## config.mk

```make
export PLATFORM = ihp-sg13g2
export DESIGN_NAME = alu_input_ctrl
export DESIGN_NICKNAME = d
export VERILOG_FILES = /design/src/rtl/alu_input_ctrl.sv
export SDC_FILE = /design/constraint.sdc
export NUM_CORES = 1
export LEC_CHECK = 0
export ABC_AREA = 1
export BUFFER_PORTS_ARGS = -buffer_cell sg13g2_buf_2
export CAP_MARGIN = 0
export CELL_PAD_IN_SITES_DETAIL_PLACEMENT = 0
export CELL_PAD_IN_SITES_GLOBAL_PLACEMENT = 1
export CORE_UTILIZATION = 37
export DETAILED_ROUTE_END_ITERATION = 16
export PLACE_DENSITY_LB_ADDON = 0.1
export SETUP_SLACK_MARGIN = 0.3
export SLEW_MARGIN = 20
export SYNTH_ARGS = -nofsm -noshare
export SYNTH_HDL_FRONTEND = slang
export SYNTH_SLANG_ARGS = --single-unit
```

## constraint.sdc

```tcl
create_clock -name clk -period 0.8 [get_ports clk]
set_input_delay 0.2 -clock clk [delete_from_list [all_inputs] [get_ports clk]]
set_output_delay 0.2 -clock clk [all_outputs]
set_load 0.005 [all_outputs]
```

## src/rtl/alu_input_ctrl.sv

```systemverilog
// Front-end controller for the 8-bit ALU. Conditions the Enter and Sign buttons,
// captures operands A and B from the switches, and steps through the ALU functions.
module alu_input_ctrl #(
  parameter int unsigned WIDTH        = 8,
  parameter int unsigned SYNC_STAGES  = 2,
  parameter int unsigned DEBOUNCE_CYC = 4
) (
  input  logic             clk,
  input  logic             reset_n,
  input  logic             enter_btn,
  input  logic             sign_btn,
  input  logic [WIDTH-1:0] sw,
  output logic [WIDTH-1:0] A,
  output logic [WIDTH-1:0] B,
  output logic [3:0]       FN,
  output logic             signed_mode,
  output logic [2:0]       state_o
);

  localparam int unsigned CntW = $clog2(DEBOUNCE_CYC + 1);

  typedef enum logic [2:0] {
    StLoadA  = 3'd0,
    StLoadB  = 3'd1,
    StOpAdd  = 3'd2,
    StOpSub  = 3'd3,
    StOpMod3 = 3'd4
  } state_e;

  // Index 0 = Enter, index 1 = Sign.
  logic [1:0]             btn_raw;
  logic [SYNC_STAGES-1:0] sync_q [2];
  logic [CntW-1:0]        cnt_q  [2];
  logic [1:0]             btn_sync;
  logic [1:0]             level_q;
  logic [1:0]             level_dly_q;
  logic [1:0]             btn_ev;

  state_e           state_q, state_d;
  logic [WIDTH-1:0] a_q, a_d, b_q, b_d;
  logic [3:0]       fn_q, fn_d;
  logic             signed_q, signed_d;

  assign btn_raw = {sign_btn, enter_btn};

  // Synchronizer outputs and press events (one cycle after the debounced level rises).
  always_comb begin
    for (int i = 0; i < 2; i++) begin
      btn_sync[i] = sync_q[i][SYNC_STAGES-1];
    end
    btn_ev = level_q & ~level_dly_q;
  end

  // Per-button synchronizer and debounce: level flips only after DEBOUNCE_CYC stable cycles.
  always_ff @(posedge clk or negedge reset_n) begin
    if (!reset_n) begin
      for (int i = 0; i < 2; i++) begin
        sync_q[i] <= '0;
        cnt_q[i]  <= '0;
      end
      level_q     <= '0;
      level_dly_q <= '0;
    end else begin
      for (int i = 0; i < 2; i++) begin
        sync_q[i] <= {sync_q[i][SYNC_STAGES-2:0], btn_raw[i]};
        if (btn_sync[i] != level_q[i]) begin
          if (cnt_q[i] == CntW'(DEBOUNCE_CYC - 1)) begin
            level_q[i] <= ~level_q[i];
            cnt_q[i]   <= '0;
          end else begin
            cnt_q[i] <= cnt_q[i] + 1'b1;
          end
        end else begin
          cnt_q[i] <= '0;
        end
      end
      level_dly_q <= level_q;
    end
  end

  // Next state, operand capture and function code derived from the next state.
  always_comb begin
    state_d  = state_q;
    a_d      = a_q;
    b_d      = b_q;
    signed_d = signed_q ^ btn_ev[1];
    fn_d     = 4'b0000;

    case (state_q)
      StLoadA: begin
        a_d = sw;
        if (btn_ev[0]) state_d = StLoadB;
      end
      StLoadB: begin
        b_d = sw;
        if (btn_ev[0]) state_d = StOpAdd;
      end
      StOpAdd:  if (btn_ev[0]) state_d = StOpSub;
      StOpSub:  if (btn_ev[0]) state_d = StOpMod3;
      StOpMod3: if (btn_ev[0]) state_d = StLoadA;
      default:  state_d = StLoadA;
    endcase

    // FN[3] carries the sign mode only for arithmetic states.
    case (state_d)
      StLoadA:  fn_d = 4'b0000;
      StLoadB:  fn_d = 4'b0001;
      StOpAdd:  fn_d = {signed_d, 3'b010};
      StOpSub:  fn_d = {signed_d, 3'b011};
      StOpMod3: fn_d = {signed_d, 3'b100};
      default:  fn_d = 4'b0000;
    endcase
  end

  // Controller state and registered ALU inputs.
  always_ff @(posedge clk or negedge reset_n) begin
    if (!reset_n) begin
      state_q  <= StLoadA;
      a_q      <= '0;
      b_q      <= '0;
      fn_q     <= 4'b0000;
      signed_q <= 1'b0;
    end else begin
      state_q  <= state_d;
      a_q      <= a_d;
      b_q      <= b_d;
      fn_q     <= fn_d;
      signed_q <= signed_d;
    end
  end

  assign A           = a_q;
  assign B           = b_q;
  assign FN          = fn_q;
  assign signed_mode = signed_q;
  assign state_o     = state_q;

endmodule

```

==> reports/metrics.cfg, run 1 <==
[cts]
cts-root-buf=buf_4
clkTransAtPathRegs_ps=40
hold_buffers=0
cts_tree=built
cts_buffers=9
insertion_delay_ps=220
cts_buffer_depth=2
cts.htree.levels=3
clock_sinks=35

[synthesis]
synth.distinct_cells=18
yosysMostFrequentCell=dfrbpq_1
synth_top_cell_area_share=0.693
yosysTopAreaCell=dfrbpq_1
syn_area_per_cell_um2=19.8
synthTopCellsByArea=dfrbpq_1 69%, nand2_1 6.7%, o21ai_1 5.9%
synthMuxAreaShare=0
synthFlopType=dfrbpq_1
ys_seq_area_frac=0.693
synth_simple_gate_area_frac=0.158
synth_common_cells=35 x dfrbpq_1, 23 x nand2_1, 16 x o21ai_1, 15 x inv_1, 7 x nor2_1
synth-xor-area-share=0.0293
synthCells=125
synth_comb_area_leader=simple AND/OR/NAND/NOR gates
synth_fp_nets=137
synth_compound_area_frac=0.0587
syn_area_mm2=0.00247
synth_warnings=1
ys_ff_latch=35

[global_route]
grt_start_max_net_pins=9
grt_usage=0.0477
first_global_vias=1144
grt_overflow=0
antenna_found_initial=0
grt_pass1_wl_mm=6.99

[routing]
wl_metal3_mm=2.15
wirelength_mm=4.49
vias=1059
topRoutingLayerUsed=Metal4
drt_iter0_markers=51
wl_per_cell_um=21.4
metal2_length_mm=2.32
drcViolationCount=0
drt-vias-per-instance=5.04
drtPass1Iterations=4
ant_nets=0
routed-wl-metal4_um=23

[sta]
fin_crit_ps=746
worst_slack_ps=53.9
whs_ps=59.4
worst_pin_slew_ps=168
fin_crit_sh=0.933
max_freq_mhz=1340
slew_viol_final=0
max_slew_margin=0.933
hold_viol=0
rsz0062_at_grt=true
clock_skew_ps=4.43
finalSetupViolCount=0
fanout_violations=0

[die]
n_tap_cell=0
row_count=21
die_w_um=117
core_mm2=0.00644
dieArea_mm2=0.0136
die-height_um=117
initial_core_util=0.384
io_pins=36

[critical_path]
crit_required_ps=600
reg2reg_setup_slack_ps=60
path_max_fanout=6
start_kind=flip-flop
path_cells=buf_2
worstSetupEndpointType=output pin
cp.arrival_ps=550
cpMaxStageDelayCell=dfrbpq_2
worstSetupPathType=reg2out
worstPathBufferInverterCount=1
critPathMaxStageDelay_ps=230
critical-path-top-delay-family=flip-flops

[power]
intPower_mw=5.02
combPwrFrac=0.317
clkPwrFrac=0.132
switching_share=0.244
power.leakage_nw=208
p_switching_mw=1.63
ir_drop_uv=14900
seqPwrFrac=0.551
power_density_mw_per_mm2=1970

[run_status]
status=finished clean

[place]
dp_worst_setup_slack_ps=46.4
gp_congestion=0.525
detailed_place.area_mm2=0.00285
port-buffer-count=35
dpl.hpwl_mm=3.11

[cells_and_area]
drive_gt1_frac=0.414
final_area_mm2=0.00338
nFillCells=386
nets=217
num_antenna_cells=0
seqCellArea_mm2=0.00173
multi_input_area_um2=675
area_delta_synth_final_pct=36.8

[worst_hold_path]
hold_path_class=in2reg

[flow_run]
cap_viol_max_count=0

-- routing by layer --
metal   GRT usage  vias up
Metal2      0.110      467
Metal4          0        0
Metal1          -      582
Metal3     0.0837       10
Metal5          0        -
-- state kept, by name, summed over array words and instances, names as in the netlist --
name,count
level_q,2
signed_mode,1
A,8
sync_q,2
level_dly_q,2
cnt_q,6
state_o,3
B,8
btn_sync,2
FN,1
-- stage by stage --
stage | TNS [ps] | power, mW | instances | util
floorplan | 0 | 4.50 | 125 | -
global placement | 0 | 5.09 | 166 | 0.442
detailed placement | 0 | 5.12 | 166 | 0.442
CTS | 0 | 6.44 | 200 | 0.502
global route | -4.47 | 7.05 | 210 | 0.525
finish | 0 | 6.65 | 210 | 0.525
-- power groups by stage --
stage	clock, mW	sequential (mW)	combinational (mW)
final	0.877	3.66	2.11
after detailed placement	0	3.68	1.45
after CTS	0.904	3.64	1.89
after floorplan	0	3.64	0.861
after global placement	0	3.67	1.42
after global routing	0.991	3.71	2.35
-- layout make-up --
| cell class | count | area share |
|---|---|---|
| flip-flops and latches | 35 | 0.513 |
| multi-input cells | 69 | 0.200 |
| clock buffers | 11 | 0.0429 |
| clock inverters | 5 | 0.00805 |
| repair buffers | 74 | 0.208 |
| inverters | 16 | 0.0284 |
-- final timing paths --
check                                   end  depth (start not counted)        from
min in group asynchronous              A[0]                          1     reset_n
worst min register to register  btn_sync[0]                          0   sync_q[2]
max in group asynchronous             FN[3]                          2     reset_n
worst max register to register         B[6]                          4  state_o[0]
worst min-delay path              sync_q[2]                          1   enter_btn
worst max-delay path             state_o[0]                          1  state_o[0]
-- cell usage in the layout, fill, tap and decap left out --
master    synthesis  final
buf_1             3     32
buf_2             0     38
buf_4             1      9
buf_8             1      6
dfrbpq_1         35     24
dfrbpq_2          0     11
inv_1            15     16
inv_2             1      5
nand2_1          23     19
nand2_2           1      5
nand2b_1          1      1
nand2b_2          1      1
nand3_1           5      5
nor2_1            7      3
nor2_2            2      6
nor2b_1           3      1
nor2b_2           0      2
nor3_1            5      1
nor3_2            0      4
o21ai_1          16     16
xnor2_1           3      3
xor2_1            2      2
-- cell families after synthesis --
group / Yosys count
simple gates: 48
flops: 35
buf+inv: 21
xor+xnor: 5
compound gates: 16
-- what timing repair did --
item	in CTS	in global routing
setup buffers	18	10
setup endpoints to repair	53	53
pin swaps	6	9
resized for setup	14	15
Note: power is estimated with default switching activity, not from simulation.
==> run 2, diff against run 1 <==
Settings changed: PLACE_DENSITY set to 0.81, PLACE_DENSITY_LB_ADDON 0.1 to unset.
==> reports/metrics.cfg, run 2 (synthesized netlist as in run 1, its figures left out) <==
[routing]
drt-vias-per-instance=5.10  ; +1.2%
metal2_length_mm=2.59  ; +11%
drtPass1Iterations=4  ; unchanged
wl_metal3_mm=2.00  ; -7.0%
drt_iter0_markers=40  ; -22%
routed-wl-metal4_um=18  ; -22%
wl_per_cell_um=22.1  ; +3.5%
drcViolationCount=0  ; unchanged
wirelength_mm=4.60  ; +2.5%
vias=1061  ; +0.19%
ant_nets=0  ; unchanged

[critical_path]
crit_required_ps=890  ; +290 ps
cp.arrival_ps=850  ; +300 ps
r2r_start=level_q[0]
worstSetupEndpointType=flip-flop
cpMaxStageDelayCell=dfrbpq_2
critPathMaxStageDelay_ps=220  ; about the same
worstSetupPathType=reg2reg
reg2reg_setup_slack_ps=40  ; -20 ps
start_kind=flip-flop
path_max_fanout=4  ; -2
reg2reg_depth=5  ; +1
path_cells=buf_1, buf_1, buf_1, buf_1, xnor2_1
r2r_end=level_q[0]
cpMostUsedCell=buf_1

[die]
io_pins=36  ; unchanged
initial_core_util=0.384  ; unchanged
dieArea_mm2=0.0136  ; unchanged
row_count=21  ; unchanged
die_w_um=117  ; unchanged
n_tap_cell=0  ; unchanged
die-height_um=117  ; unchanged
core_mm2=0.00644  ; unchanged

[worst_hold_path]
holdPathStages=1  ; unchanged
hold_path_class=in2reg
hold_path_end=sync_q[0]
min-delay-start=sign_btn

[global_route]
grt_usage=0.0501  ; +0.00239
grt_start_max_net_pins=9  ; unchanged
antenna_found_initial=0  ; unchanged
first_global_vias=1179  ; +3.1%
grt_pass1_wl_mm=7.37  ; +5.4%
grt_overflow=0  ; unchanged

[power]
switching_share=0.253  ; +0.00885
seqPwrFrac=0.564  ; +0.013
power.leakage_nw=212  ; +2.0%
power_density_mw_per_mm2=1960  ; -0.50%
intPower_mw=4.89  ; -2.7%
clkPwrFrac=0.135  ; +0.003
p_switching_mw=1.66  ; +2.0%
ir_drop_uv=42600  ; +190%
combPwrFrac=0.301  ; -0.016

[cts]
clkTransAtPathRegs_ps=40  ; about the same
insertion_delay_ps=220  ; about the same
clock_sinks=35  ; unchanged
hold_buffers=0  ; unchanged
cts_tree=built
cts-root-buf=buf_4
cts_buffers=9  ; unchanged
cts.htree.levels=3  ; unchanged
cts_buffer_depth=2  ; unchanged

[place]
dpl.hpwl_mm=3.35  ; +7.7%
dp_worst_setup_slack_ps=20.9  ; -25.6 ps
gp_congestion=0.517  ; -1.4%
placedCellCount=164  ; -1.2%
port-buffer-count=35  ; unchanged

[sta]
worst_pin_slew_ps=116  ; -52.6 ps
max_slew_margin=0.954  ; +0.0210
max_freq_mhz=1310  ; -2.3%
hold_viol=0  ; unchanged
worst_slack_ps=36.5  ; -17.4 ps
slew_viol_final=0  ; unchanged
fin_crit_sh=0.954  ; +0.0218
clock_skew_ps=7.03  ; +2.60 ps
fanout_violations=0  ; unchanged
rsz0062_at_grt=true
fin_setup_tns_ps=0  ; unchanged
finalSetupViolCount=0  ; unchanged
fin_crit_ps=764  ; +17.4 ps

[run_status]
status=finished clean

[cells_and_area]
area_delta_synth_final_pct=35.3
num_antenna_cells=0  ; unchanged
nets=215  ; -0.92%
layout_commonest_cell=buf_2
nFillCells=377  ; -2.3%
instances_no_fill=208  ; -0.95%
layout_common_cells=42 x buf_2, 28 x buf_1, 19 x nand2_1
drive_gt1_frac=0.462  ; +0.0473

[flow_run]
cap_viol_max_count=0  ; unchanged

## run 2: worst max-delay path by stage
stage	cells past startpoint	from	slack [ps]	endpoint
CTS	1	state_o[0]	50	FN[0]
global placement	4	state_o[2]	90	B[2]
detailed placement	4	state_o[2]	20	B[3]
global route	5	level_q[0]	-40	level_q[0]
finish	5	level_q[0]	40	level_q[0]
floorplan	4	state_o[0]	140	A[0]
## run 2: per-stage QoR
| stage | hold slack (ps) | cell area, um^2 | util | power (mW) |
|---|---|---|---|---|
| floorplan | 184 | 2500 | - | 4.50 |
| global placement | 184 | 2850 | 0.442 | 5.08 |
| detailed placement | 184 | 2850 | 0.442 | 5.19 |
| CTS | 56.4 | 3230 | 0.502 | 6.39 |
| global route | 41.6 | 3350 | 0.520 | 6.93 |
| finish | 64.2 | 3350 | 0.520 | 6.55 |
## run 2: power groups by stage
stage	Sequential [mW]	Combinational, mW	Clock [mW]
floorplan	3.64	0.861	0
global placement	3.67	1.42	0
detailed placement	3.70	1.49	0
CTS	3.67	1.83	0.898
global route	3.75	2.20	0.978
finish	3.69	1.97	0.881
## run 2: routing by layer
layer / share of wire / vias to the layer above / GRT usage
Metal4: 0.0039 / 0 / 0
Metal1: - / 578 / -
Metal2: 0.56 / 477 / 0.130
Metal3: 0.43 / 6 / 0.0775
Metal5: 0 / - / 0
## run 2: layout make-up
cell class / count / area (um^2) / area share
multi-input cells: 69 / 682 / 0.204
flip-flops and latches: 35 / 1750 / 0.522
clock buffers: 11 / 145 / 0.0434
clock inverters: 5 / 27.2 / 0.00813
inverters: 16 / 99.8 / 0.0298
repair buffers: 72 / 646 / 0.193
## run 2: what timing repair did
item | in CTS | in global routing
gates cloned | 0 | 0
setup buffers | 17 | 11
gates resized for setup | 24 | 12
pin swaps | 6 | 6
endpoints found under the setup margin | 53 | 53
## run 2: critical path: cells and delay by family, from the launching register on
family / cells / cell delay (ps)
XOR/XNOR: 1 / 100
buffers and inverters: 4 / 310
flip-flops: 1 / 220
==> run 3, diff against run 2 <==
Settings changed: CORE_MARGIN set to 25, SETUP_SLACK_MARGIN 0.3 to unset.
==> reports/metrics.cfg, run 3 (synthesized netlist as in run 1, its figures left out) <==
[sta]
fanout_violations=0  ; unchanged
slew_viol_final=0  ; unchanged
max_freq_mhz=1340  ; +2.4%
max_slew_margin=0.933  ; -0.0208
fin_crit_ps=746  ; -17.6 ps
finalSetupViolCount=0  ; unchanged
fin_setup_tns_ps=0  ; unchanged
hold_viol=0  ; unchanged
whs_ps=69.3  ; +5.09 ps
fin_crit_sh=0.932  ; -0.0220
worst_pin_slew_ps=168  ; +52.0 ps
clock_skew_ps=3.15  ; -3.88 ps
rsz0062_at_grt=true

[die]
row_count=21  ; unchanged
die_w_um=132  ; +13%
io_pins=36  ; unchanged
initial_core_util=0.384  ; unchanged
dieArea_mm2=0.0174  ; +27%
die-height_um=132  ; +13%
n_tap_cell=0  ; unchanged
core_mm2=0.00644  ; unchanged

[cts]
clock_sinks=35  ; unchanged
cts.htree.levels=3  ; unchanged
cts_setup_buffers=0  ; -17
hold_buffers=0  ; unchanged
cts_buffers=9  ; unchanged
clkTransAtPathRegs_ps=40  ; about the same
cts_tree=built
cts-root-buf=buf_4
insertion_delay_ps=210  ; about the same
cts_resized=1  ; -96%
cts_buffer_depth=2  ; unchanged

[routing]
drt_iter0_markers=53  ; +33%
metal2_length_mm=2.43  ; -6.1%
drtPass1Iterations=3  ; -1
ant_nets=0  ; unchanged
vias=942  ; -11%
wirelength_mm=4.42  ; -3.9%
wl_metal3_mm=1.96  ; -1.8%
routed-wl-metal4_um=29  ; +61%
wl_per_cell_um=24.8  ; +12%
drcViolationCount=0  ; unchanged
drt-vias-per-instance=5.29  ; +3.7%

[critical_path]
path_cells=buf_2
reg2reg_depth=4  ; -1
cpMaxStageDelayCell=dfrbpq_2
start_kind=flip-flop
crit_required_ps=600  ; -290 ps
critical-path-top-delay-family=flip-flops
worstSetupEndpointType=output pin
r2r_end=A[5]
critPathMaxStageDelay_ps=230  ; about the same
r2r_start=state_o[0]
startpoint=state_o[0]
worstSetupPathType=reg2out
worstPathBufferInverterCount=1  ; -3
path_max_fanout=8  ; +4
reg2reg_setup_slack_ps=90  ; +50 ps
cp.arrival_ps=550  ; -300 ps

[cells_and_area]
nets=187  ; -13%
layout_commonest_cell=buf_2
layout_common_cells=42 x buf_2, 31 x dfrbpq_1, 23 x nand2_1
drive_gt1_frac=0.343  ; -0.119
num_antenna_cells=0  ; unchanged
area_delta_synth_final_pct=20.4

[flow_run]
cap_viol_max_count=0  ; unchanged

[power]
power_density_mw_per_mm2=1980  ; +0.97%
power.leakage_nw=229  ; +8.0%
ir_drop_uv=10400  ; -76%

[place]
port-buffer-count=35  ; unchanged
dpl.hpwl_mm=3.52  ; +5.2%
gp_congestion=0.504  ; -2.6%

[worst_hold_path]
holdPathStages=1  ; unchanged
hold_path_end=sync_q[0]
hold_path_class=in2reg
min-delay-start=sign_btn

[run_status]
status=finished clean

[global_route]
grt_overflow=0  ; unchanged
grt_start_max_net_pins=9  ; unchanged
antenna_found_initial=0  ; unchanged
first_global_vias=1055  ; -11%
grt_pass1_wl_mm=7.03  ; -4.7%
grt_usage=0.0382  ; -0.0119

==> run 3: cell types whose count changed in the layout (fill, tap and decap cells not counted), sizes merged <==
cell,before,now
buf,83,53
==> run 3: metrics by stage <==
step / power (mW) / cells / area, um^2 / util / setup slack (ps)
2_1_floorplan: 4.41 / 125 / 2470 / - / 96.8
3_3_place_gp: 5.04 / 164 / 2810 / 0.436 / 79.4
3_5_place_dp: 5.10 / 164 / 2810 / 0.436 / 37.4
4_1_cts: 5.95 / 178 / 2970 / 0.461 / 0.870
5_1_grt: 6.30 / 178 / 2980 / 0.462 / -3.23
6_report: 5.88 / 178 / 2980 / 0.462 / 54.1
==> run 3: area by class of cell <==
cell class                 count  area (um^2)
clock buffer                   9          131
clock inverter                 5         27.2
fill                         391         3460
inverter                      16         88.9
multi-input combinational     69          613
sequential                    35         1720
timing repair buffer          44          396
==> run 3: power by group <==
group / switching, mW / internal [mW] / total, mW
clock: 0.394 / 0.430 / 0.824
sequential: 0.286 / 3.35 / 3.64
combinational: 0.731 / 0.691 / 1.42
total: 1.41 / 4.47 / 5.88
==> run 3: how the worst max path moves through the flow <==
stage                     endpoint  slack, ps  cells past startpoint
after CTS                    FN[2]        0.9                      1
final                        FN[0]         50                      1
after global placement       FN[3]         80                      6
after floorplan               A[0]        100                      4
after global routing         FN[0]         -3                      1
after detailed placement     FN[3]         40                      6
==> run 3: layer usage <==
metal	vias up	part of all wire	global-route usage
Metal1	519	-	-
Metal2	419	0.55	0.0971
Metal3	4	0.44	0.0600
Metal4	0	0.0066	0
Metal5	-	0	0
